File: src/rtl/tick_sched.sv
// tick_sched: NCH periodic base-tick timers with round-robin arbitration onto one valid/ready event port
module tick_sched #(
  parameter int NCH  = 4,
  parameter int CHW  = 2,
  parameter int PERW = 16
) (
  input  logic            mclk,
  input  logic            reset,
  input  logic            tick_in,
  input  logic            cfg_we,
  input  logic [CHW-1:0]  cfg_ch,
  input  logic [PERW-1:0] cfg_period,
  input  logic            cfg_en,
  output logic            ev_valid,
  output logic [CHW-1:0]  ev_ch,
  input  logic            ev_ready,
  output logic [NCH-1:0]  overrun
);
  typedef enum logic {IDLE, OFFER} state_t;
  state_t          state;
  logic [NCH-1:0]  en, pending, wr, expire, hs_ch;
  logic [PERW-1:0] period [NCH];
  logic [PERW-1:0] cnt [NCH];
  logic [CHW-1:0]  last_grant, pick;
  logic            found, hs;
  assign hs = state == OFFER && ev_valid && ev_ready;
  // A write to a channel shadows its tick that cycle, so it never expires while being written.
  always_comb begin
    for (int i = 0; i < NCH; i++) begin
      wr[i]     = cfg_we && cfg_ch == CHW'(i);
      expire[i] = tick_in && en[i] && !wr[i] && cnt[i] == PERW'(1);
      hs_ch[i]  = hs && ev_ch == CHW'(i);
    end
  end
  always_comb begin
    found = 1'b0;
    pick  = last_grant;
    for (int k = 1; k <= NCH; k++) begin
      if (!found && pending[(int'(last_grant) + k) % NCH]) begin
        found = 1'b1;
        pick  = CHW'((int'(last_grant) + k) % NCH);
      end
    end
  end
  always_ff @(posedge mclk) begin
    if (reset) begin
      state      <= IDLE;
      ev_valid   <= 1'b0;
      ev_ch      <= '0;
      last_grant <= CHW'(NCH - 1);
      en         <= '0;
      pending    <= '0;
      overrun    <= '0;
      for (int i = 0; i < NCH; i++) begin
        period[i] <= '0;
        cnt[i]    <= '0;
      end
    end else begin
      for (int i = 0; i < NCH; i++) begin
        if (wr[i]) begin
          period[i]  <= cfg_period;
          cnt[i]     <= cfg_period;
          en[i]      <= cfg_en && cfg_period != '0;
          pending[i] <= 1'b0;
          overrun[i] <= 1'b0;
        end else begin
          if (tick_in && en[i]) cnt[i] <= expire[i] ? period[i] : cnt[i] - PERW'(1);
          pending[i] <= expire[i] | (pending[i] & ~hs_ch[i]);
          if (expire[i] && pending[i] && !hs_ch[i]) overrun[i] <= 1'b1;
        end
      end
      if (state == IDLE) begin
        if (found) begin
          ev_ch    <= pick;
          ev_valid <= 1'b1;
          state    <= OFFER;
        end
      end else if (ev_ready) begin
        ev_valid   <= 1'b0;
        last_grant <= ev_ch;
        state      <= IDLE;
      end
    end
  end
endmodule

File: config.mk
export PLATFORM = asap7
export DESIGN_NAME = tick_sched
export DESIGN_NICKNAME = d
export VERILOG_FILES = /design/src/rtl/tick_sched.sv
export SDC_FILE = /design/constraint.sdc
export NUM_CORES = 1
export LEC_CHECK = 0
export BUFFER_PORTS_ARGS = -buffer_cell BUFx2_ASAP7_75t_R
export CAP_MARGIN = 20
export CORE_MARGIN = 1.5
export CORE_UTILIZATION = 55
export CORNER = TC
export CTS_CLUSTER_SIZE = 14
export DETAILED_ROUTE_END_ITERATION = 10
export PLACE_DENSITY = 0.83
export SYNTH_ARGS = -nofsm -noshare
export SYNTH_HDL_FRONTEND = slang
export SYNTH_SLANG_ARGS = --single-unit
File: constraint.sdc
# times in ps, capacitances in fF
create_clock -name mclk -period 750 [get_ports mclk]
set_clock_uncertainty 20 [all_clocks]
set_input_delay 75 -clock mclk [delete_from_list [all_inputs] [get_ports mclk]]
set_output_delay 75 -clock mclk [all_outputs]
set_load 5 [all_outputs]
==> metrics.md, run 1 <==
| Metric | Value |
|---|---|
| Power per standard cell area | `4950 mW/mm²` |
| Net Sw Power | `0.152 mW` |
| Maxcap violations | `0` |
| Final Non-Filler Cells | `991` |
| Unrepaired setup endpoints after global routing | `no` |
| Clock Sinks | `between 100 and 150` |
| Clk network pwr share | `between 30 and 40%` |
| Pre-CTS setup slack | `273 ps` |
| DP Wirelength | `1540 µm` |
| Tmin final | `402 ps` |
| ANT cells | `0` |
| Global router's overall resource usage | `9.26%` |
| M4 routed WL | `between 300 and 400 µm` |
| Initial drt markers | `251` |
| Port bufs | `30` |
| Die X | `17.3 µm` |
| Ports | `31` |
| Final core occ | `59.5%` |
| Crit path max fanout | `29` |
| Routed WL | `approximately 2300 µm` |
| Pre-antenna DRT Iters | `4` |
| Wl on M2 | `858 µm` |
| Switching share of power | `about a quarter` |
| Nature of the critical path startpoint | `primary input` |
| GRT overflow | `0` |
| Core outline area | `roughly 200 µm²` |
| Clock root buffer | `BUFx4` |
| Worst EP required | `794 ps` |
| Seq pwr share | `43.8%` |
| Flops & latches, synth | `146` |
| Mapped cell area | `112 µm²` |
| Crit path top cell by count | `AO22x1` |
| Slew Limit Headroom | `between 20% and 30%` |
| Pwr Total | `0.590 mW` |
| Vias | `8,343` |
| Layout area overhead | `6.31%` |
| Internal power | `0.438 mW` |
| Hold Path Class | `primary input to register` |
| CP endpoint kind | `register` |
| Period utilization | `53.6%` |
| Drt drc | `0` |
| Die height | `17.3 µm` |
| Clk Latency, worst-skew pair | `85 ps` |
| Cells after Synth | `871` |
| Synth cell types | `41` |
| Max Freq | `2.49 GHz` |
| Critical Path Max Stage Delay | `98 ps` |
| Status | `completed` |
| First-pass GRT wire length | `3630 µm` |
| Synth Warn # | `1` |
| DR vias/cell | `8.42` |
| Least-Margin Pin Slew | `248 ps` |
| Wire per inst | `2.34 µm` |
| CTS Buffer Depth | `2` |
| Largest net degree at the start of global routing | `38` |
| Total negative slack | `0 ps` |
| Placed insts | `960` |
| Slew Viols, Final | `0` |
| Worst path buffer plus inverter count | `3` |
| Full die area | `298 µm²` |
| Post-synth ARST share | `0%` |
| Final setup viols | `0` |
| Sequential-to-total area share from yosys stat | `38.0%` |
| Slowest CP cell | `INVx1` |
| Setup WS post-layout | `348 ps` |
| Lkg Pwr | `105 nW` |
| Initial Util | `56.0%` |
| Routability cong. | `0.553` |
| Fin. Hold Viols | `0` |
| Clock transition at path regs | `14 ps` |
| Num rows | `52` |
| CP Class | `primary input to register` |
| Post_cts resized | `0` |
| Vias in the first global route | `7,234` |
| FILL cells | `988` |
| CTS H-tree lvls | `4` |
| Syn Area/Cell | `0.129 µm²` |
| Number of buffers created by CTS | `17` |
| Antenna-violating nets left | `0` |
| Delay-heaviest family, CP | `buffers and inverters` |
| M3 wire length | `1080 µm` |
| Flop2flop setup slack | `roughly 400 ps` |
| Clock tree from TritonCTS | `built` |
| Crit path cell chain | `BUFx2, INVx1, BUFx3, AND4x1, AO22x1, AO32x1, AO22x1` |
| Share of layout cells above drive strength 1 | `24.8%` |
| Critical Path AT | `roughly 450 ps` |
| Layout Nets | `901` |
| Logic pwr share | `a little under a fifth` |
| VDD IR max | `1.47 mV` |
| Synthesized Nets | `between 800 and 900` |
| Ys flop type | `DFFHQNx1` |
what timing repair did:
item / CTS / global route
endpoints found under the hold margin: 0 / 2
setup buffers: 0 / 0
hold buffers: 0 / 2
synthesized netlist by cell type (2+ instances only):
cell	instances	area (µm²)
DFFHQNx1	146	42.6
INVx1	127	5.55
AO21x1	63	5.51
AND3x1	53	4.64
NAND2x1	51	4.46
BUFx2	43	3.13
OA211x2	41	4.78
AND2x2	37	3.24
AO22x1	36	4.72
AO32x1	34	3.97
AND4x1	30	3.06
OR3x1	28	2.45
OA21x2	23	2.35
XNOR2x2	22	3.53
AO221x1	18	2.62
NOR2x1	15	1.31
AND5x1	13	1.52
AOI21x1	11	1.28
OR2x2	11	0.962
AOI211x1	9	1.57
OAI21x1	9	1.05
OR4x1	9	0.919
NAND3x1	7	1.12
AO222x2	4	0.700
AND4x2	3	0.350
AO31x2	3	0.700
OA31x2	3	0.656
OR5x1	3	0.350
XOR2x2	3	0.481
BUFx3	2	0.175
BUFx6f	2	0.292
OA222x2	2	0.350
OAI22x1	2	0.292
metrics by stage:
stage | hold WS, ps | instance area [µm²]
floorplan | 30.7 | 112
global placement | 32.2 | 114
detailed placement | 32.2 | 114
CTS | 0.115 | 119
global route | 2.45 | 119
finish | 4.72 | 119
layout by cell type (no fill, tap or decap), types with 3 or more instances in the layout:
cell type / Yosys / final
NOR2x1: 15 / 15
AO222x2: 4 / 4
OR2x2: 11 / 11
AND4x1: 30 / 30
AO32x1: 34 / 34
AO21x1: 63 / 63
BUFx2: 43 / 37
AO221x1: 18 / 18
OR3x1: 28 / 28
AOI211x1: 9 / 9
OR4x1: 9 / 9
OA21x2: 23 / 23
OR5x1: 3 / 3
AO22x1: 36 / 36
AND2x2: 37 / 37
DFFHQNx1: 146 / 146
XNOR2x2: 22 / 22
AO31x2: 3 / 3
OA211x2: 41 / 41
AOI21x1: 11 / 11
INVx1: 127 / 127
AND3x1: 53 / 53
AND4x2: 3 / 3
XOR2x2: 3 / 3
AND5x1: 13 / 13
BUFx10: 0 / 20
NAND3x1: 7 / 7
OA31x2: 3 / 3
NAND2x1: 51 / 51
OAI21x1: 9 / 9
worst reg2reg max path, delay by kind of cell, from the launching register on:
family / cells / stage delay, ps
and+or+nand+nor: 3 / 188
AOI/OAI and AO/OA: 2 / 62
DFF: 1 / 67
flip-flops by register name, indices dropped and copies added (netlist names):
register / cells
cnt: 64
en: 4
ev_ch: 2
ev_valid: 1
last_grant: 2
overrun: 4
pending: 4
period: 64
state: 1
area by class of cell:
type	instances	area (µm²)	share of cell area, %
sequential	146	42.6	35.7
multi-input combinational	550	60.3	50.6
clock buffer	27	4.99	4.18
tap	104	3.03	2.54
clock inverter	2	0.146	0.122
inverter	128	5.61	4.71
timing repair buffer	34	2.51	2.10
cell families after synthesis:
| family | synth area share (%) |
|---|---|
| and+or+nand+nor | 22.3 |
| AOI/OAI and AO/OA | 27.9 |
| xor gates and xnor gates | 3.58 |
| buffers and inverters | 8.22 |
| DFF | 38.0 |
power by group through the flow:
stage | clock network [mW] | registers (mW) | logic (mW)
6_report | 0.222 | 0.259 | 0.110
5_1_grt | 0.229 | 0.259 | 0.114
4_1_cts | 0.222 | 0.259 | 0.109
3_5_place_dp | 0 | 0.265 | 0.108
3_3_place_gp | 0 | 0.265 | 0.108
2_1_floorplan | 0 | 0.264 | 0.0985
path summary, 6_finish.rpt:
check                                           startpoint  cells past startpoint                  endpoint
worst max-delay path                                 reset                      7  cnt[1][12]$_SDFFCE_PN0P_
worst min-delay path                                 reset                      2   cnt[1][4]$_SDFFCE_PN0P_
worst max register to register     cnt[2][5]$_SDFFCE_PN0P_                      5  cnt[2][12]$_SDFFCE_PN0P_
worst min register to register  period[1][2]$_SDFFCE_PN0P_                      1   cnt[1][2]$_SDFFCE_PN0P_
layer usage:
layer	GRT usage [%]	part of all wire, %	vias up
M7	0	0	-
M3	17.5	47	633
M2	22.8	37	4501
M1	-	-	3166
M4	2.59	14	43
M6	0	0	0
M5	2.29	2.4	0
No activity file was read; power rests on OpenSTA's default activity.
==> run 2, diff against run 1 <==
--- a/config.mk
+++ b/config.mk
@@ -12,7 +12,7 @@
 export CORNER = TC
 export CTS_CLUSTER_SIZE = 14
 export DETAILED_ROUTE_END_ITERATION = 10
-export PLACE_DENSITY = 0.83
+export PLACE_DENSITY = 0.86
 export SYNTH_ARGS = -nofsm -noshare
 export SYNTH_HDL_FRONTEND = slang
 export SYNTH_SLANG_ARGS = --single-unit
==> constraint.sdc (replaced) <==
# times in ps, capacitances in fF
create_clock -name mclk -period 360 [get_ports mclk]
set_clock_uncertainty 20 [all_clocks]
set_input_delay 36 -clock mclk [delete_from_list [all_inputs] [get_ports mclk]]
set_output_delay 36 -clock mclk [all_outputs]
set_load 5 [all_outputs]
==> run 2 against run 1 <==
Against the previous run:
- sequential power increased by 110%
- combinational power increased by 120%
- final cell count increased by 6.7%
- non-clock buffer count is 63 higher
- flip-flop and latch count did not move
- largest cell class unchanged
==> metrics.md, run 2 (synthesis results as in run 1) <==
| Metric | Value |
|---|---|
| Status | `completed` |
| Clock Sinks | `146` |
| DR vias/cell | `8.45` |
| Final core occ | `62.2%` |
| Initial drt markers | `306` |
| Final setup viols | `0` |
| Vias in the first global route | `7,693` |
| Most common cell after layout, fill and taps aside | `DFFHQNx1` |
| CP Class | `register to register` |
| Most frequent cells in the layout | `146 x DFFHQNx1, 127 x INVx1, 81 x BUFx2, 63 x AO21x1, 53 x AND3x1` |
| Largest net degree at the start of global routing | `37` |
| Top Registers | `cnt x64, period x64` |
| Global router's overall resource usage | `10.3%` |
| Pre-antenna DRT Iters | `4` |
| GRT overflow | `0` |
| Routability cong. | `0.555` |
| Layout Nets | `approximately 960` |
| Vias | `8,932` |
| Hold Path Class | `primary input to register` |
| Power per standard cell area | `10,300 mW/mm²` |
| Busiest grt layer | `M2` |
| Layout area overhead | `11.0%` |
| Die height | `17.3 µm` |
| Drt drc | `0` |
| Fin. Hold Viols | `0` |
| CP endpoint kind | `register` |
| Crit path max fanout | `9` |
| Full die area | `298 µm²` |
| DP Wirelength | `1620 µm` |
| Crit path cell chain | `AND3x1, OA211x2, AND5x1, BUFx3, AO21x1, AO21x1` |
| Critical Path AT | `364 ps` |
| Clock root buffer | `BUFx4` |
| Clk Latency, worst-skew pair | `86 ps` |
| Period utilization | `87.0%` |
| Total negative slack | `0 ps` |
| CTS Buffer Depth | `2` |
| FILL cells | `roughly 950` |
| Clock transition at path regs | `18 ps` |
| Tmin final | `313 ps` |
| Lkg Pwr | `111 nW` |
| Flop2flop setup slack | `47 ps` |
| M3 Usage GRT | `between 20% and 30%` |
| Crit path top cell by count | `AO21x1` |
| Share of layout cells above drive strength 1 | `between 30% and 40%` |
| Initial Util | `56.0%` |
| Wl on M2 | `885 µm` |
| Die X | `17.3 µm` |
| Max Freq | `between 3 and 4 GHz` |
| First-pass GRT wire length | `3950 µm` |
| Maxcap violations | `0` |
| M2 Use GR | `23.8%` |
| Routed WL | `2610 µm` |
| M4 Resource Use GR | `between 2 and 3%` |
| M4 routed WL | `approximately 370 µm` |
| M3 wire length | `1290 µm` |
| CTS H-tree lvls | `4` |
| Wire per inst | `2.47 µm` |
| Critical Path Max Stage Delay | `66 ps` |
| Num rows | `52` |
| Ports | `31` |
| Slew Viols, Final | `0` |
| Port bufs | `30` |
| ANT cells | `0` |
| Worst EP required | `approximately 400 ps` |
| Least-Margin Pin Slew | `112 ps` |
| Pwr Total | `1.28 mW` |
| VDD IR max | `around 3.9 mV` |
| Slew Limit Headroom | `64.9%` |
| Nature of the critical path startpoint | `register` |
| Antenna-violating nets left | `0` |
| Number of buffers created by CTS | `17` |
| Unrepaired setup endpoints after global routing | `no` |
| Slowest CP cell | `AND5x1` |
| Core outline area | `200 µm²` |
| Clock tree from TritonCTS | `built` |
[run 2: worst max-delay path: cells and delay by family (launching register included)]
kind	cells	cell delay, ps
flip-flops	1	63
AO/OA/AOI/OAI	3	71
AND/OR/NAND/NOR	2	106
buffers and inverters	1	37
[run 2: layout make-up]
class / instances / area, µm² / area share (%)
flip-flops and latches: 146 / 42.6 / 34.2
repair buffers: 97 / 7.32 / 5.88
clock buffers: 25 / 4.93 / 3.96
inverters: 128 / 5.61 / 4.51
multi-input cells: 550 / 60.3 / 48.5
clock inverters: 7 / 0.685 / 0.550
well taps: 104 / 3.03 / 2.44
[run 2: final timing paths]
path	cells past startpoint	startpoint	end
min reg2reg	1	period[1][7]$_SDFFCE_PN0P_	cnt[1][7]$_SDFFCE_PN0P_
max reg2reg	6	cnt[2][8]$_SDFFCE_PN0P_	cnt[2][13]$_SDFFCE_PN0P_
max	6	cnt[2][8]$_SDFFCE_PN0P_	cnt[2][13]$_SDFFCE_PN0P_
min	4	cfg_period[2]	cnt[0][2]$_SDFFCE_PN0P_
[run 2: timing repair]
action,in CTS,in global routing
hold buffers,48,2
hold endpoints to repair,117,3
setup buffers,0,0
resized for setup,0,0
[run 2: routing by layer]
| metal | vias up | part of all wire (%) |
|---|---|---|
| M1 | 3295 | - |
| M7 | - | 0 |
| M2 | 4841 | 34 |
| M5 | 0 | 2.3 |
| M4 | 68 | 14 |
| M6 | 0 | 0 |
| M3 | 728 | 49 |
[run 2: where the power goes]
part / total [mW] / switching, mW / internal (mW)
registers: 0.537 / 0.0211 / 0.516
clock network: 0.495 / 0.203 / 0.292
logic: 0.247 / 0.124 / 0.123
[run 2: through the flow]
| stage | std cells | cell area, µm² | hold slack, ps | worst slack [ps] |
|---|---|---|---|---|
| detailed placement | 975 | 115 | 33.0 | 41.6 |
| CTS | 1055 | 124 | 0.245 | 50.2 |
| finish | 1057 | 124 | 4.45 | 46.6 |
| floorplan | 871 | 112 | 23.1 | 51.0 |
| global route | 1057 | 124 | 0.427 | 41.5 |
| global placement | 975 | 115 | 31.8 | 49.4 |
